**config.mk**
```make
export PLATFORM = asap7
export DESIGN_NAME = mcu_sequencer
export DESIGN_NICKNAME = d
export VERILOG_FILES = /design/src/rtl/sys_defs.sv /design/src/rtl/wait_timer.sv /design/src/rtl/mcu_sequencer.sv
export SDC_FILE = /design/constraint.sdc
export NUM_CORES = 1
export LEC_CHECK = 0
export ABC_AREA = 0
export BUFFER_PORTS_ARGS = -buffer_cell BUFx2_ASAP7_75t_R
export CAP_MARGIN = 0
export CORE_AREA = 1 1 35.6 35.8
export CORNER = TC
export CTS_CLUSTER_DIAMETER = 5
export DETAILED_ROUTE_END_ITERATION = 10
export DIE_AREA = 0 0 36.6 36.8
export HOLD_SLACK_MARGIN = 15.0
export PLACE_DENSITY = 0.6
export RECOVER_POWER = 50
export SETUP_SLACK_MARGIN = 10.0
export SLEW_MARGIN = 20
export SYNTH_ARGS = -nofsm -noshare
export SYNTH_HDL_FRONTEND = slang
export SYNTH_SLANG_ARGS = --single-unit
```
**constraint.sdc**
```tcl
# times in ps, capacitances in fF
create_clock -name clk -period 330 [get_ports clk]
set_clock_uncertainty 15 [all_clocks]
set_input_delay 99 -clock clk [delete_from_list [all_inputs] [get_ports clk]]
set_output_delay 99 -clock clk [all_outputs]
set_load 0.5 [all_outputs]
```
**src/rtl/sys_defs.sv**
```systemverilog
// Shared types for the MCU sequencer: channel tags, sequencer states and the 8x8 block payload.
package sys_defs;

  typedef enum logic [1:0] {
    CH_Y  = 2'd0,
    CH_CB = 2'd1,
    CH_CR = 2'd2
  } ch_e;

  typedef enum logic [2:0] {
    IDLE     = 3'd0,
    ISSUE_Y  = 3'd1,
    ISSUE_CB = 3'd2,
    ISSUE_CR = 3'd3,
    WAIT_BUF = 3'd4,
    HOLD     = 3'd5
  } state_e;

  // 8 rows x 8 columns x 8-bit samples
  typedef logic [7:0][7:0][7:0] block_t;

endpackage

```
**src/rtl/wait_timer.sv**
```systemverilog
// Cycle counter for the WAIT_BUF abort window; expired marks the last permitted waiting cycle.
module wait_timer #(
  parameter int TIMEOUT = 1024
) (
  input  logic clk,
  input  logic rst_n,
  input  logic clear,
  input  logic enable,
  output logic expired
);

  localparam int W = (TIMEOUT > 1) ? $clog2(TIMEOUT) : 1;
  localparam logic [W-1:0] LAST = W'(TIMEOUT - 1);

  logic [W-1:0] count;

  always_ff @(posedge clk or negedge rst_n) begin
    if (!rst_n) begin
      count <= '0;
    end else if (clear) begin
      count <= '0;
    end else if (enable && !expired) begin
      count <= count + 1'b1;
    end
  end

  assign expired = enable && (count == LAST);

endmodule

```
**src/rtl/mcu_sequencer.sv**
```systemverilog
// Steps Y/Cb/Cr blocks of each MCU into the supersample path, then waits for the
// channel buffer to assemble the MCU and hands it to the sink.
//
// state    | meaning
// ---------+---------------------------------------------------------
// IDLE     | no frame; waiting for start
// ISSUE_Y  | accepting the luma block of the current MCU
// ISSUE_CB | accepting the Cb block
// ISSUE_CR | accepting the Cr block
// WAIT_BUF | all three issued; waiting for buffer, bounded by TIMEOUT
// HOLD     | MCU presented to sink; upstream stalled until mcu_ready
module mcu_sequencer
  import sys_defs::*;
#(
  parameter int TIMEOUT = 1024,
  parameter int CNT_W   = 16
) (
  input  logic             clk,
  input  logic             rst_n,
  input  logic             start,
  input  logic [CNT_W-1:0] mcu_count,
  input  logic             in_valid,
  output logic             in_ready,
  input  logic [1:0]       in_ch,
  input  block_t           in_block,
  output logic             ss_valid,
  output logic [1:0]       ss_ch,
  output block_t           ss_block,
  input  logic             buf_valid,
  output logic             mcu_valid,
  input  logic             mcu_ready,
  output logic [CNT_W-1:0] mcu_idx,
  output logic             busy,
  output logic             frame_done,
  output logic             err_order,
  output logic             err_timeout
);

  state_e           state;
  ch_e              exp_ch;
  logic [CNT_W-1:0] remaining;
  logic             empty_done;
  logic             timer_expired;
  logic             accept;
  logic             last_mcu;

  wait_timer #(.TIMEOUT(TIMEOUT)) u_wait_timer (
    .clk     (clk),
    .rst_n   (rst_n),
    .clear   (state != WAIT_BUF),
    .enable  (state == WAIT_BUF),
    .expired (timer_expired)
  );

  always_comb begin
    exp_ch = CH_Y;
    case (state)
      ISSUE_CB: exp_ch = CH_CB;
      ISSUE_CR: exp_ch = CH_CR;
      default:  exp_ch = CH_Y;
    endcase
  end

  assign accept   = in_valid && in_ready;
  assign last_mcu = (remaining == CNT_W'(1));

  // The final hand-off is flagged in the same cycle the sink consumes the MCU.
  assign frame_done = empty_done || ((state == HOLD) && mcu_ready && last_mcu);

  always_ff @(posedge clk or negedge rst_n) begin
    if (!rst_n) begin
      state       <= IDLE;
      in_ready    <= 1'b0;
      ss_valid    <= 1'b0;
      ss_ch       <= 2'd0;
      ss_block    <= '0;
      mcu_valid   <= 1'b0;
      mcu_idx     <= '0;
      remaining   <= '0;
      busy        <= 1'b0;
      empty_done  <= 1'b0;
      err_order   <= 1'b0;
      err_timeout <= 1'b0;
    end else begin
      ss_valid   <= 1'b0;
      empty_done <= 1'b0;
      case (state)
        IDLE: begin
          if (start) begin
            if (mcu_count != '0) begin
              state       <= ISSUE_Y;
              in_ready    <= 1'b1;
              busy        <= 1'b1;
              remaining   <= mcu_count;
              mcu_idx     <= '0;
              err_order   <= 1'b0;
              err_timeout <= 1'b0;
            end else begin
              empty_done <= 1'b1;
            end
          end
        end
        ISSUE_Y, ISSUE_CB, ISSUE_CR: begin
          if (accept) begin
            if (in_ch == exp_ch) begin
              ss_valid <= 1'b1;
              ss_ch    <= in_ch;
              ss_block <= in_block;
              if (state == ISSUE_Y) begin
                state <= ISSUE_CB;
              end else if (state == ISSUE_CB) begin
                state <= ISSUE_CR;
              end else begin
                state    <= WAIT_BUF;
                in_ready <= 1'b0;
              end
            end else begin
              // misordered block is dropped; keep waiting for the expected tag
              err_order <= 1'b1;
            end
          end
        end
        WAIT_BUF: begin
          if (buf_valid) begin
            state     <= HOLD;
            mcu_valid <= 1'b1;
          end else if (timer_expired) begin
            state       <= IDLE;
            busy        <= 1'b0;
            err_timeout <= 1'b1;
          end
        end
        HOLD: begin
          if (mcu_ready) begin
            mcu_valid <= 1'b0;
            remaining <= remaining - 1'b1;
            if (last_mcu) begin
              state <= IDLE;
              busy  <= 1'b0;
            end else begin
              state    <= ISSUE_Y;
              in_ready <= 1'b1;
              mcu_idx  <= mcu_idx + 1'b1;
            end
          end
        end
        default: begin
          state     <= IDLE;
          in_ready  <= 1'b0;
          mcu_valid <= 1'b0;
          busy      <= 1'b0;
        end
      endcase
    end
  end

endmodule

```
==> run summary, run 1 <==
The class of the tightest hold or removal check is in2reg. The post-detailed-route wirelength per cell is 2.49 um. The final count of pins violating max slew came to 71. Counting along the longest clock path gives a buffer depth of 3. In the final routing, the length of wire on M2 measures 4420 um. The post-detailed-placement cell area is 484 um2. The leakage power is 639 nW. The actual transition at the worst max-transition pin came out at 345 ps. After global routing the overflow that remains totals 0. The post-detailed-route count of antenna-violating nets is 0. The worst setup path is captured at an output pin. The number of distinct library cells after synthesis came out at 32.

The proportion of layout cells with a drive suffix above 1 is 57.9%. The sequential fraction of the synthesis area came out at 59.3%. The number of buffer and inverter stages on the critical path is 1.

The first-pass GRT wire length is 20100 um. The worst-case register-to-register setup slack is -65 ps. Measured along the x axis, the die boundary spans 36.6 um.

The total power is 0.0134 W. The count of warnings emitted by yosys came out at 1. The via count of the first global-routing pass is 33500. The count of buffers from port buffering is 1072.

The worst reg2reg path endpoint is ss_block[372]$_DFFE_PN0P_. The share of synthesized cell area in full adder, half adder and majority cells came out at 0%. The clock transition time at the flip-flop clock pins of the worst setup and hold paths came out at 11 ps. The critical path's slowest cell is DFFASRHQNx1. The worst hold path begins at mcu_count[7]. The I/O pin count came out at 1073. The area inside the core boundary came out at 0.00119 mm2. The die is 36.8 um tall. The pin count of the biggest net entering global routing came out at 71. The flow ran to the end, but the final reports show violations. The clock period minus final worst setup slack came out at 430 ps. The global routing usage summed across all routing layers is 12.1%.

Of the total power, the share spent switching nets is 29.2%. The share of Yosys cell area claimed by the top area cell type came out at 59.3%. The max-cap violation count is 0. The tree is rooted in a BUFx8. The M3 routed wirelength came out at 6870 um.

The compound-gate portion of the synthesized area came out at 16.0%. The clock net in this run drives a total of 566 sinks. The post-synthesis share of cell area spent on xor and xnor gates came out at 0.222%. The critical path in this run is classified as reg2out.

The path with the worst hold slack has its endpoint at remaining[7]$_DFFE_PN0P_. The portion of total power attributed to the clock network came out at 28.1%. In the final timing run, aggregate negative setup slack is -26834 ps. The wire length on M4 came out at 2430 um. The largest total area in the synthesized netlist belongs to DFFASRHQNx1.

TritonCTS built the clock tree. The timing-limited maximum frequency came out at 2.33 GHz. The post-synthesis to final-layout area growth came out at 85.4%.

Headroom to the max-slew limit came out at -7.84%. The clock tree synthesis step divided the H-tree into 3 levels. The via count normalized by instance count came out at 6.30.

In the post-route analysis, the smallest setup slack over all paths is -99.7 ps. The violation count after the first detailed-routing iteration came out at 816. After synthesis, the cell types taking the most area are DFFASRHQNx1, AO21x1, AND2x2. The remaining design rule violation count came out at 0. The count of final setup violators is 573. The top cell types in the final layout, fill and taps aside, are BUFx2, DFFASRHQNx1, TIEHIx1, INVx1, AO21x1. The worst path arrival time came out at 316 ps. The post-route standard cell area excluding fillers came out at 671 um2. The maximum net fanout on the critical path is 2.

The share of the cycle needed by the critical path after routing is 130%. Dividing total power by cell area gives a power density of 20000 mW/mm2. Setup repair after global routing could not meet its margin everywhere. Counting flops and latches in the post-synthesis netlist gives 566.

The worst setup path is launched from a flop. The checks that failed: slew limit, setup timing. The worst voltage drop across the vdd grid is 6.96 mV.

The relative contribution of combinational cells to total power came out at 44.8%. Leaving out fill and tap cells, the most frequent cell in the layout is BUFx2. The final layout contains 6037 nets. Fill cells in the final layout number 5091. The internal power of the cells totals 0.00951 W. The routed wire length came out at 14700 um. The worst-skew pair later-pin latency came out at 111 ps. After synthesis, the largest family of logic cells by area is compound AO/OA/AOI/OAI gates.

In this run the cell area of the synthesized design comes to 362 um2. The number of optimization iterations in the first detailed-route pass is 4. The final weighted congestion of routability-driven global placement is 0.611. The maximum single-stage delay on the critical path came out at 58 ps. The number of buffers added by the clock tree synthesis step is 102.

Of the total synthesized cell area, the portion taken by AND, OR, NAND and NOR gates is 15.2%. The beginning of the worst register-to-register path is state[0]$_DFFE_PN0P_. The estimated wirelength of the detail-placed design is 9550 um.

The diode insertion count for antenna repair is 0. Synthesis handed over a netlist of 2502 instances. The number of core rows came out at 128. The initial core utilization came out at 30.3%. The number of cells traversed by the worst register-to-register path is 12. At the worst endpoint, the required time is 216 ps. The category of cells accounting for the largest share of critical-path delay is simple AND/OR/NAND/NOR gates. The net switching power of the design came out at 0.00392 W. The via count came out at 37200.

Walking the worst path, the cells encountered are AND4x1 -> AND5x2 -> AND3x4 -> AO21x1 -> BUFx3. The mean area per synthesized cell is 0.145 um2. The die covers 0.00135 mm2.

The number of stages on the worst hold path is 3. The final hold violation count was 0. The proportion of power drawn by flip-flops and latches is 27.1%.
==> cells in the mapped netlist (all sizes together) <==
cell,n
AOI21,19
INV,553
XOR2,3
DFFASRHQN,566
OR2,8
OAI22,8
NAND2,12
AO21,532
NOR3,1
AOI211,1
AO32,4
TIEHI,1
OR3,19
NOR2,7
AND4,7
AND2,527
BUF,127
AO221,1
NAND3,1
OR4,10
OA211,13
AO22,8
AOI22,3
OAI21,19
OR5,4
OA21,21
AND5,2
AND3,23
XNOR2,2
==> power groups by stage <==
stage	sequential [W]	combinational, W	clock [W]
2_1_floorplan	0.00364	0.00297	0
3_3_place_gp	0.00365	0.00475	0
3_5_place_dp	0.00366	0.00477	0
4_1_cts	0.00363	0.00543	0.00378
5_1_grt	0.00368	0.00626	0.00387
6_report	0.00364	0.00602	0.00377
==> worst reg2reg max path, stage delays in order, from the launching register on <==
cell         delay (ps)
DFFASRHQNx1          64
BUFx3                28
BUFx6f               18
AND3x1               16
OA211x2              33
OAI21x1              32
BUFx3                32
BUFx12f              19
BUFx12f              25
BUFx6f               31
BUFx12f              18
AND2x4               20
AO21x1               15
==> layer usage <==
metal | track usage [%] | vias up | share of wire [%]
M2 | 24.7 | 19800 | 30
M7 | 0 | - | 0
M6 | 0 | 2 | 0.068
M4 | 6.79 | 821 | 17
M5 | 4.76 | 14 | 6.5
M1 | - | 13100 | -
M3 | 23.4 | 3494 | 47
==> flip-flops by register name (all words and copies together) (netlist names), 2 cells and up <==
signal and flops:
ss_block 512, mcu_idx 16, remaining 16, u_wait_timer.count 10, state 3, ss_ch 2
==> logic make-up after synthesis <==
logic type                after synthesis
buffers and inverters                 680
AOI/OAI and AO/OA                     629
and+or+nand+nor                       621
DFF                                   566
xor gates and xnor gates                5
other                                   1
==> timing repair <==
action,4_1_cts,5_1_grt
hold endpoints to repair,549,43
gates resized for setup,453,455
setup buffers,38,56
pin swaps,100,39
cloned,80,34
hold buffers,964,73
endpoints found under the setup margin,1073,1091
==> area by class of cell <==
type	count	area (um2)	share of cell area, %
multi-input cells	1255	133	19.8
repair inverters	2	0.408	0.0608
tie cells	566	24.8	3.69
flip-flops and latches	566	215	32.0
clock inverters	43	6.34	0.945
clock buffers	149	39.1	5.82
repair buffers	2455	219	32.6
well taps	321	9.36	1.39
inverters	553	24.4	3.63
==> worst max path at each step <==
stage,startpoint,slack (ps),to,cells after the start
after global routing,remaining[6]$_DFFE_PN0P_,-113,frame_done,5
after CTS,remaining[4]$_DFFE_PN0P_,-110,frame_done,5
after detailed placement,in_ch[0],-91,ss_block[96]$_DFFE_PN0P_,9
final,remaining[6]$_DFFE_PN0P_,-100,frame_done,5
after floorplan,mcu_idx[4]$_DFFE_PN0P_,-17,mcu_idx[11]$_DFFE_PN0P_,6
after global placement,in_ch[0],-91,ss_block[96]$_DFFE_PN0P_,9
==> through the flow <==
step,hold slack (ps),utilization [%],worst slack (ps),std cells
after global routing,15.4,56.2,-113,5910
after floorplan,42.4,-,-17.2,3067
after CTS,-9.68,53.5,-110,5779
after global placement,44.5,40.6,-91.2,4506
final,22.4,56.2,-99.7,5910
after detailed placement,44.9,40.6,-90.7,4506
Note: power is estimated with default switching activity, not from simulation.
==> inputs of run 2 (changes only) <==
--- a/config.mk
+++ b/config.mk
@@ -8,13 +8,15 @@
 export ABC_AREA = 0
 export BUFFER_PORTS_ARGS = -buffer_cell BUFx2_ASAP7_75t_R
 export CAP_MARGIN = 0
-export CORE_AREA = 1 1 35.6 35.8
+export CELL_PAD_IN_SITES_DETAIL_PLACEMENT = 2
+export CELL_PAD_IN_SITES_GLOBAL_PLACEMENT = 2
+export CORE_ASPECT_RATIO = 1.1
+export CORE_UTILIZATION = 29
 export CORNER = TC
 export CTS_CLUSTER_DIAMETER = 5
 export DETAILED_ROUTE_END_ITERATION = 10
-export DIE_AREA = 0 0 36.6 36.8
 export HOLD_SLACK_MARGIN = 15.0
-export PLACE_DENSITY = 0.6
+export PLACE_DENSITY = 0.82
 export RECOVER_POWER = 50
 export SETUP_SLACK_MARGIN = 10.0
 export SLEW_MARGIN = 20
==> run summary, run 2 (synthesized netlist as in run 1, its figures left out) <==
The flow ran to the end, but the final reports show violations. The final reports fail on setup timing. The global routing usage summed across all routing layers came out at 20.9%.

The actual transition at the worst max-transition pin came out at 310 ps. Summed over all cells, the static leakage comes to 645 nW. The worst register-to-register path ends at ss_block[487]$_DFFE_PN0P_.

Clock latency on the worst-skew pair, taken at its later pin, is 114 ps. The class of the tightest hold or removal check is in2reg. The library cell used most frequently in the layout, excluding fill and tap cells, is BUFx2. Data arrives at the worst endpoint at 336 ps. The number of buffers added by the clock tree synthesis step came out at 94.

The via count normalized by instance count is 7.67. The diode insertion count for antenna repair came out at 0. The H-tree depth reported by CTS is 3.

The count of final setup violators is 911. The clock transition time at the flip-flop clock pins of the worst setup and hold paths is 12 ps. The worst voltage drop across the vdd grid is 7.66 mV. The post-detailed-placement cell area came out at 483 um2. TritonCTS built the clock tree.

The pre-antenna-repair detailed-routing pass consisted of 6 iterations. The remaining global-route overflow came out at 0. Input and output buffers added on the ports amount to 1072. The final hold violation count is 0. No sink is reached through more buffers than the 3 on the longest clock path. Cells with a size suffix above 1 make up 58.1% of the layout. The routed design has 28100 um of wire. In this run the horizontal extent of the chip is 35.7 um. The net count of the finished layout is 6057. The clock period minus final worst setup slack came out at 450 ps. The M3 routed wirelength came out at 13500 um. The register with the highest flop count is ss_block.

The data required time at the worst endpoint came out at 216 ps. The final critical-path setup slack came out at -120 ps. The area growth from synthesis to layout is 85.1%. The post-detailed-route count of antenna-violating nets is 0. The headroom to the max-slew limit is 3.23%. Timing would allow up to 2.22 GHz. The final critical path takes up 136% of the cycle. The final weighted congestion of routability-driven global placement is 0.605.

The worst hold slack came out at 19.0 ps. The maximum net fanout on the critical path is 2. The floorplan has 136 rows. The violation count after the first detailed-routing iteration is 912. The core region is 0.00124 mm2. The via count of the first global-routing pass came out at 39000. The initial core utilization came out at 29.3%.

The post-route standard cell area excluding fillers came out at 670 um2. The M2 routed wirelength after detailed routing is 7960 um. The largest registers in the layout are ss_block: 512 flops, mcu_idx: 16 flops, remaining: 16 flops. The wire-length estimate of the detail-placed layout is 10800 um. The post-detailed-route wirelength per cell is 4.74 um. The remaining design rule violation count came out at 0. Counting instances, the worst hold path has a depth of 3.

The wire length on M4 is 4510 um. 1073 I/O pins were placed. The count of placed standard cells including taps came out at 4504. For the worst flop-to-flop path, the logic depth is 12. The beginning of the worst register-to-register path is state[0]$_DFFE_PN0P_. The post-place setup slack came out at -67.3 ps.

The worst setup path is captured at an output pin. From bottom edge to top edge, the die measures 39.1 um. The tree is rooted in a BUFx8.

The final count of pins violating max slew is 0. The max-cap violation count came out at 0. By startpoint and endpoint, the worst setup path is classified as reg2out. The clock net in this run drives a total of 566 sinks. The first global-routing pass estimated 33100 um of wire. The worst-case register-to-register setup slack is -84 ps.

STA classifies the critical path startpoint as a flop. The power density relative to cell area came out at 21400 mW/mm2. The pin count of the biggest net entering global routing came out at 65. In this run the most critical hold path is launched from in_block[341]. The register with the most flip-flops in the layout has 512 of them.

For hold timing, the worst endpoint is ss_block[341]$_DFFE_PN0P_. The library cells used most frequently in the layout, excluding fill and tap cells, are BUFx2, DFFASRHQNx1, TIEHIx1, INVx1, AO21x1. Setup repair after global routing could not meet its margin everywhere. For this block, the via count after detailed routing is 45600. The number of standard cells in the final layout excluding fillers is 5941. The total die area is 0.00139 mm2.
==> run 2: area by class of cell <==
| class | count | area [um2] |
|---|---|---|
| tie cells | 566 | 24.8 |
| repair inverters | 7 | 1.57 |
| multi-input cells | 1255 | 129 |
| inverters | 553 | 24.5 |
| clock inverters | 51 | 7.39 |
| flip-flops and latches | 566 | 215 |
| well taps | 341 | 9.94 |
| clock buffers | 124 | 33.7 |
| repair buffers | 2478 | 225 |
| fillers | 8410 | 565 |
==> run 2: worst max-delay path by stage <==
stage	start	endpoint	slack, ps
global route	state[0]$_DFFE_PN0P_	frame_done	-125
detailed placement	in_ch[0]	ss_block[41]$_DFFE_PN0P_	-67
global placement	in_ch[0]	ss_block[122]$_DFFE_PN0P_	-64
CTS	state[0]$_DFFE_PN0P_	frame_done	-126
finish	state[0]$_DFFE_PN0P_	frame_done	-120
floorplan	mcu_idx[4]$_DFFE_PN0P_	mcu_idx[11]$_DFFE_PN0P_	-17
==> run 2: power breakdown <==
part	switching (W)	leakage [nW]	internal (W)
registers	0.000607	93.9	0.00333
logic	0.00317	492	0.00359
clock network	0.00138	59.7	0.00223
==> run 2: critical path, cell delays in order (launching register included) <==
cell         delay, ps
DFFASRHQNx1         70
INVx1               23
BUFx3               24
AND3x4              29
AND3x4              28
AO21x1              24
BUFx3               21
==> run 2: what timing repair did <==
action / 4_1_cts / 5_1_grt
cloned: 117 / 30
setup buffers: 78 / 43
hold buffers: 976 / 54
resized for setup: 618 / 326
pin swaps: 229 / 178
setup endpoints to repair: 1086 / 1091
hold endpoints to repair: 546 / 38
==> run 2: per-layer routing <==
metal  track usage (%)  vias to the layer above  share of wire [%]
M3                42.4                     5721                 48
M5                9.01                       16                7.7
M4                10.9                     1236                 16
M2                40.6                    25500                 28
M1                   -                    13100                  -
M6             0.00885                        2              0.053
M7               0.119                        -              0.028
==> run 2: metrics by stage <==
step / utilization (%) / setup TNS [ps] / power, W
finish: 54.2 / -37905 / 0.0143
global route: 54.2 / -40499 / 0.0144
CTS: 52.6 / -23465 / 0.0128
detailed placement: 39.1 / -29046 / 0.00853
global placement: 39.1 / -27736 / 0.00842
floorplan: - / -69.2 / 0.00660
==> inputs of run 3 (changes only) <==
--- a/config.mk
+++ b/config.mk
@@ -14,7 +14,9 @@
 export CORE_UTILIZATION = 29
 export CORNER = TC
 export CTS_CLUSTER_DIAMETER = 5
+export CTS_CLUSTER_SIZE = 30
 export DETAILED_ROUTE_END_ITERATION = 10
+export GPL_TIMING_DRIVEN = 0
 export HOLD_SLACK_MARGIN = 15.0
 export PLACE_DENSITY = 0.82
 export RECOVER_POWER = 50
@@ -23,3 +25,4 @@
 export SYNTH_ARGS = -nofsm -noshare
 export SYNTH_HDL_FRONTEND = slang
 export SYNTH_SLANG_ARGS = --single-unit
+export TNS_END_PERCENT = 5
==> run summary, run 3 (synthesized netlist as in run 1, its figures left out) <==
The via count normalized by instance count is 7.44. On the critical path the largest part of the delay comes from simple AND/OR/NAND/NOR gates. The number of standard cells in the final layout excluding fillers is 5827. The number of buffers added by the clock tree synthesis step came out at 105. The final layout contains routed wiring with a total length of 25800 um. Clock-pin slew was measured on the worst setup and hold paths at 12 ps.

The die is 39.1 um tall. The number of optimization iterations in the first detailed-route pass is 4. The worst setup path is launched from a flop.

The number of stages on the worst hold path came out at 4. For this run, design rule violations remaining after detail routing come to 0. The count of placed standard cells including taps is 4489. The final hold violation count is 0. The post-detailed-route count of antenna-violating nets is 0. The final weighted congestion of routability-driven global placement is 0.602. Registers take 215 um2. STA classifies the critical path endpoint as an output pin. Once routing completed, OpenROAD measured the worst setup slack at -124 ps. In the layout the commonest cells are BUFx2, DFFASRHQNx1, TIEHIx1, AO21x1, INVx1. The final count of pins violating max slew came out at 132.

The power density relative to cell area came out at 22300 mW/mm2. The overall die width came out at 35.7 um. The count of final setup violators came out at 1197.

The initial utilization of the core area, before any placement, comes to 29.3%. The final net count came out at 5933. The worst voltage drop across the vdd grid is 8.96 mV. At the pin with the least slew margin, the transition time is 394 ps. The H-tree depth reported by CTS is 3. The worst-skew pair later-pin latency came out at 116 ps.

Compared with the post-synthesis result, the final layout area differs by 75.1%. The max-cap violation count came out at 0. The leakage power came out at 540 nW. Pin placement for this block handled 1073 I/O pins. The estimated wirelength of the detail-placed design came out at 11800 um. The post-detailed-route wirelength per cell came out at 4.42 um. The total die area came out at 0.00139 mm2. The final reports fail on slew limit, setup timing. Fill cells in the final layout number 8346. In the final layout, the share of cells above drive strength 1 is 58.5%.

The maximum buffer depth of the clock tree came out at 3. The critical path in this run is classified as reg2out. The share of the cycle needed by the critical path after routing is 138%. The headroom to the max-slew limit came out at -23.2%. The maximum net fanout on the critical path came out at 3. The area used by multi-input combinational logic is 119 um2.

The maximum single-stage delay on the critical path is 67 ps. The critical path's slowest cell is DFFASRHQNx1. In the final layout, the registers with the most flip-flops are ss_block: 512 flops, mcu_idx: 16 flops, remaining: 16 flops. The detailed router finished its first iteration with 1022 violations. Summed over all failing endpoints, the final setup total negative slack is -41349 ps. After floorplanning, the core was sized to cover 0.00124 mm2.

The data required time at the worst endpoint came out at 216 ps. The total power came out at 0.0141 W. Measured in cells, the most critical reg-to-reg path has a length of 9.

Global routing used 18.8% of the available tracks across all layers. The count of buffers from port buffering came out at 1072. The diode insertion count for antenna repair came out at 0.

The number of core rows came out at 136. The via count is 43400. The library cell used as clock root buffer is BUFx8. Clock tree synthesis found a total of 566 sinks. The logic depth of the worst setup path including buffers is 5. Static timing analysis puts the maximum clock frequency at 2.20 GHz. The register with the highest flop count is ss_block.

After global routing the overflow that remains totals 0. The number of flip-flops in the largest register is 512. The clock period minus final worst setup slack came out at 454 ps. The min-delay analysis places its worst path in the category in2reg. Walking the worst path, the cells encountered are AND4x2 -> AND5x2 -> AND3x4 -> AO21x1 -> BUFx3. The first global-routing pass estimated 30200 um of wire. The pin count of the biggest net entering global routing is 81.

The run finished, with violations left. The TritonCTS clock tree is built. The worst path arrival time came out at 340 ps.

The most common cell after layout, fill and taps aside is BUFx2. The number of buffer and inverter stages on the critical path is 1. The via count of the first global-routing pass was 37200. Setup repair after global routing could not meet its margin everywhere.
-- run 3: cell count changes in the layout (fill, tap and decap cells not counted), sizes merged --
cell     delta
INV         -4
CKINVDC     -1
BUF       -109
-- run 3: metal layers --
layer / routed length [um] / vias to the layer above / global-route usage [%]
M5: 1960 / 28 / 8.09
M7: 8 / - / 0
M4: 3990 / 1132 / 9.42
M3: 12400 / 5071 / 39.0
M2: 7430 / 24200 / 36.0
M1: - / 12900 / -
M6: 14 / 4 / 0
-- run 3: area by class of cell --
cell class,count,share of cell area [%]
Sequential cell,566,33.9
Inverter,553,3.98
Buffer,126,3.22
Clock buffer,143,6.14
Multi-Input combinational cell,1255,18.8
Timing Repair Buffer,2224,27.3
Tie cell,566,3.91
Clock inverter,53,1.25
Tap cell,341,1.57
-- run 3: power by group --
group	switching (W)	internal (W)	total (W)
clock	0.00146	0.00258	0.00404
sequential	0.000598	0.00333	0.00392
combinational	0.00292	0.00324	0.00616
total	0.00498	0.00914	0.0141
-- run 3: path summary, 6_finish.rpt --
path                                      startpoint                         to  slack, ps
max                        remaining[11]$_DFFE_PN0P_                 frame_done       -124
min                                     in_block[77]   ss_block[77]$_DFFE_PN0P_         20
max reg2reg                     state[0]$_DFFE_PN0P_     mcu_idx[6]$_DFFE_PN0P_        -69
min reg2reg                  err_timeout$_DFFE_PN0P_    err_timeout$_DFFE_PN0P_         47
max in group asynchronous                      rst_n  ss_block[426]$_DFFE_PN0P_       -111
min in group asynchronous                      rst_n  ss_block[162]$_DFFE_PN0P_         73
-- run 3: metrics by stage --
step	utilization, %	area [um2]	hold slack [ps]	worst slack (ps)
floorplan	-	387	42.4	-17.4
global placement	38.5	475	44.9	-946
detailed placement	38.8	479	45.3	-114
CTS	49.5	611	-15.7	-130
global route	51.3	634	14.3	-131
finish	51.3	634	19.5	-124
-- run 3: repair_timing --
action                     4_1_cts  5_1_grt
gates resized for setup        370      370
hold endpoints to repair       593       82
cloned                          14       13
setup endpoints to repair     1090     1091
hold buffers                   946      126
pin swaps                       24       31
setup buffers                   23       22
-- run 3: worst reg2reg max path, stage delays in order, from the launching register on --
cell	delay (ps)
DFFASRHQNx1	69
BUFx3	32
BUFx3	21
BUFx6f	20
NAND3x2	25
NOR3x1	28
AO22x2	44
OR5x1	69
XNOR2x2	37
AND2x2	20
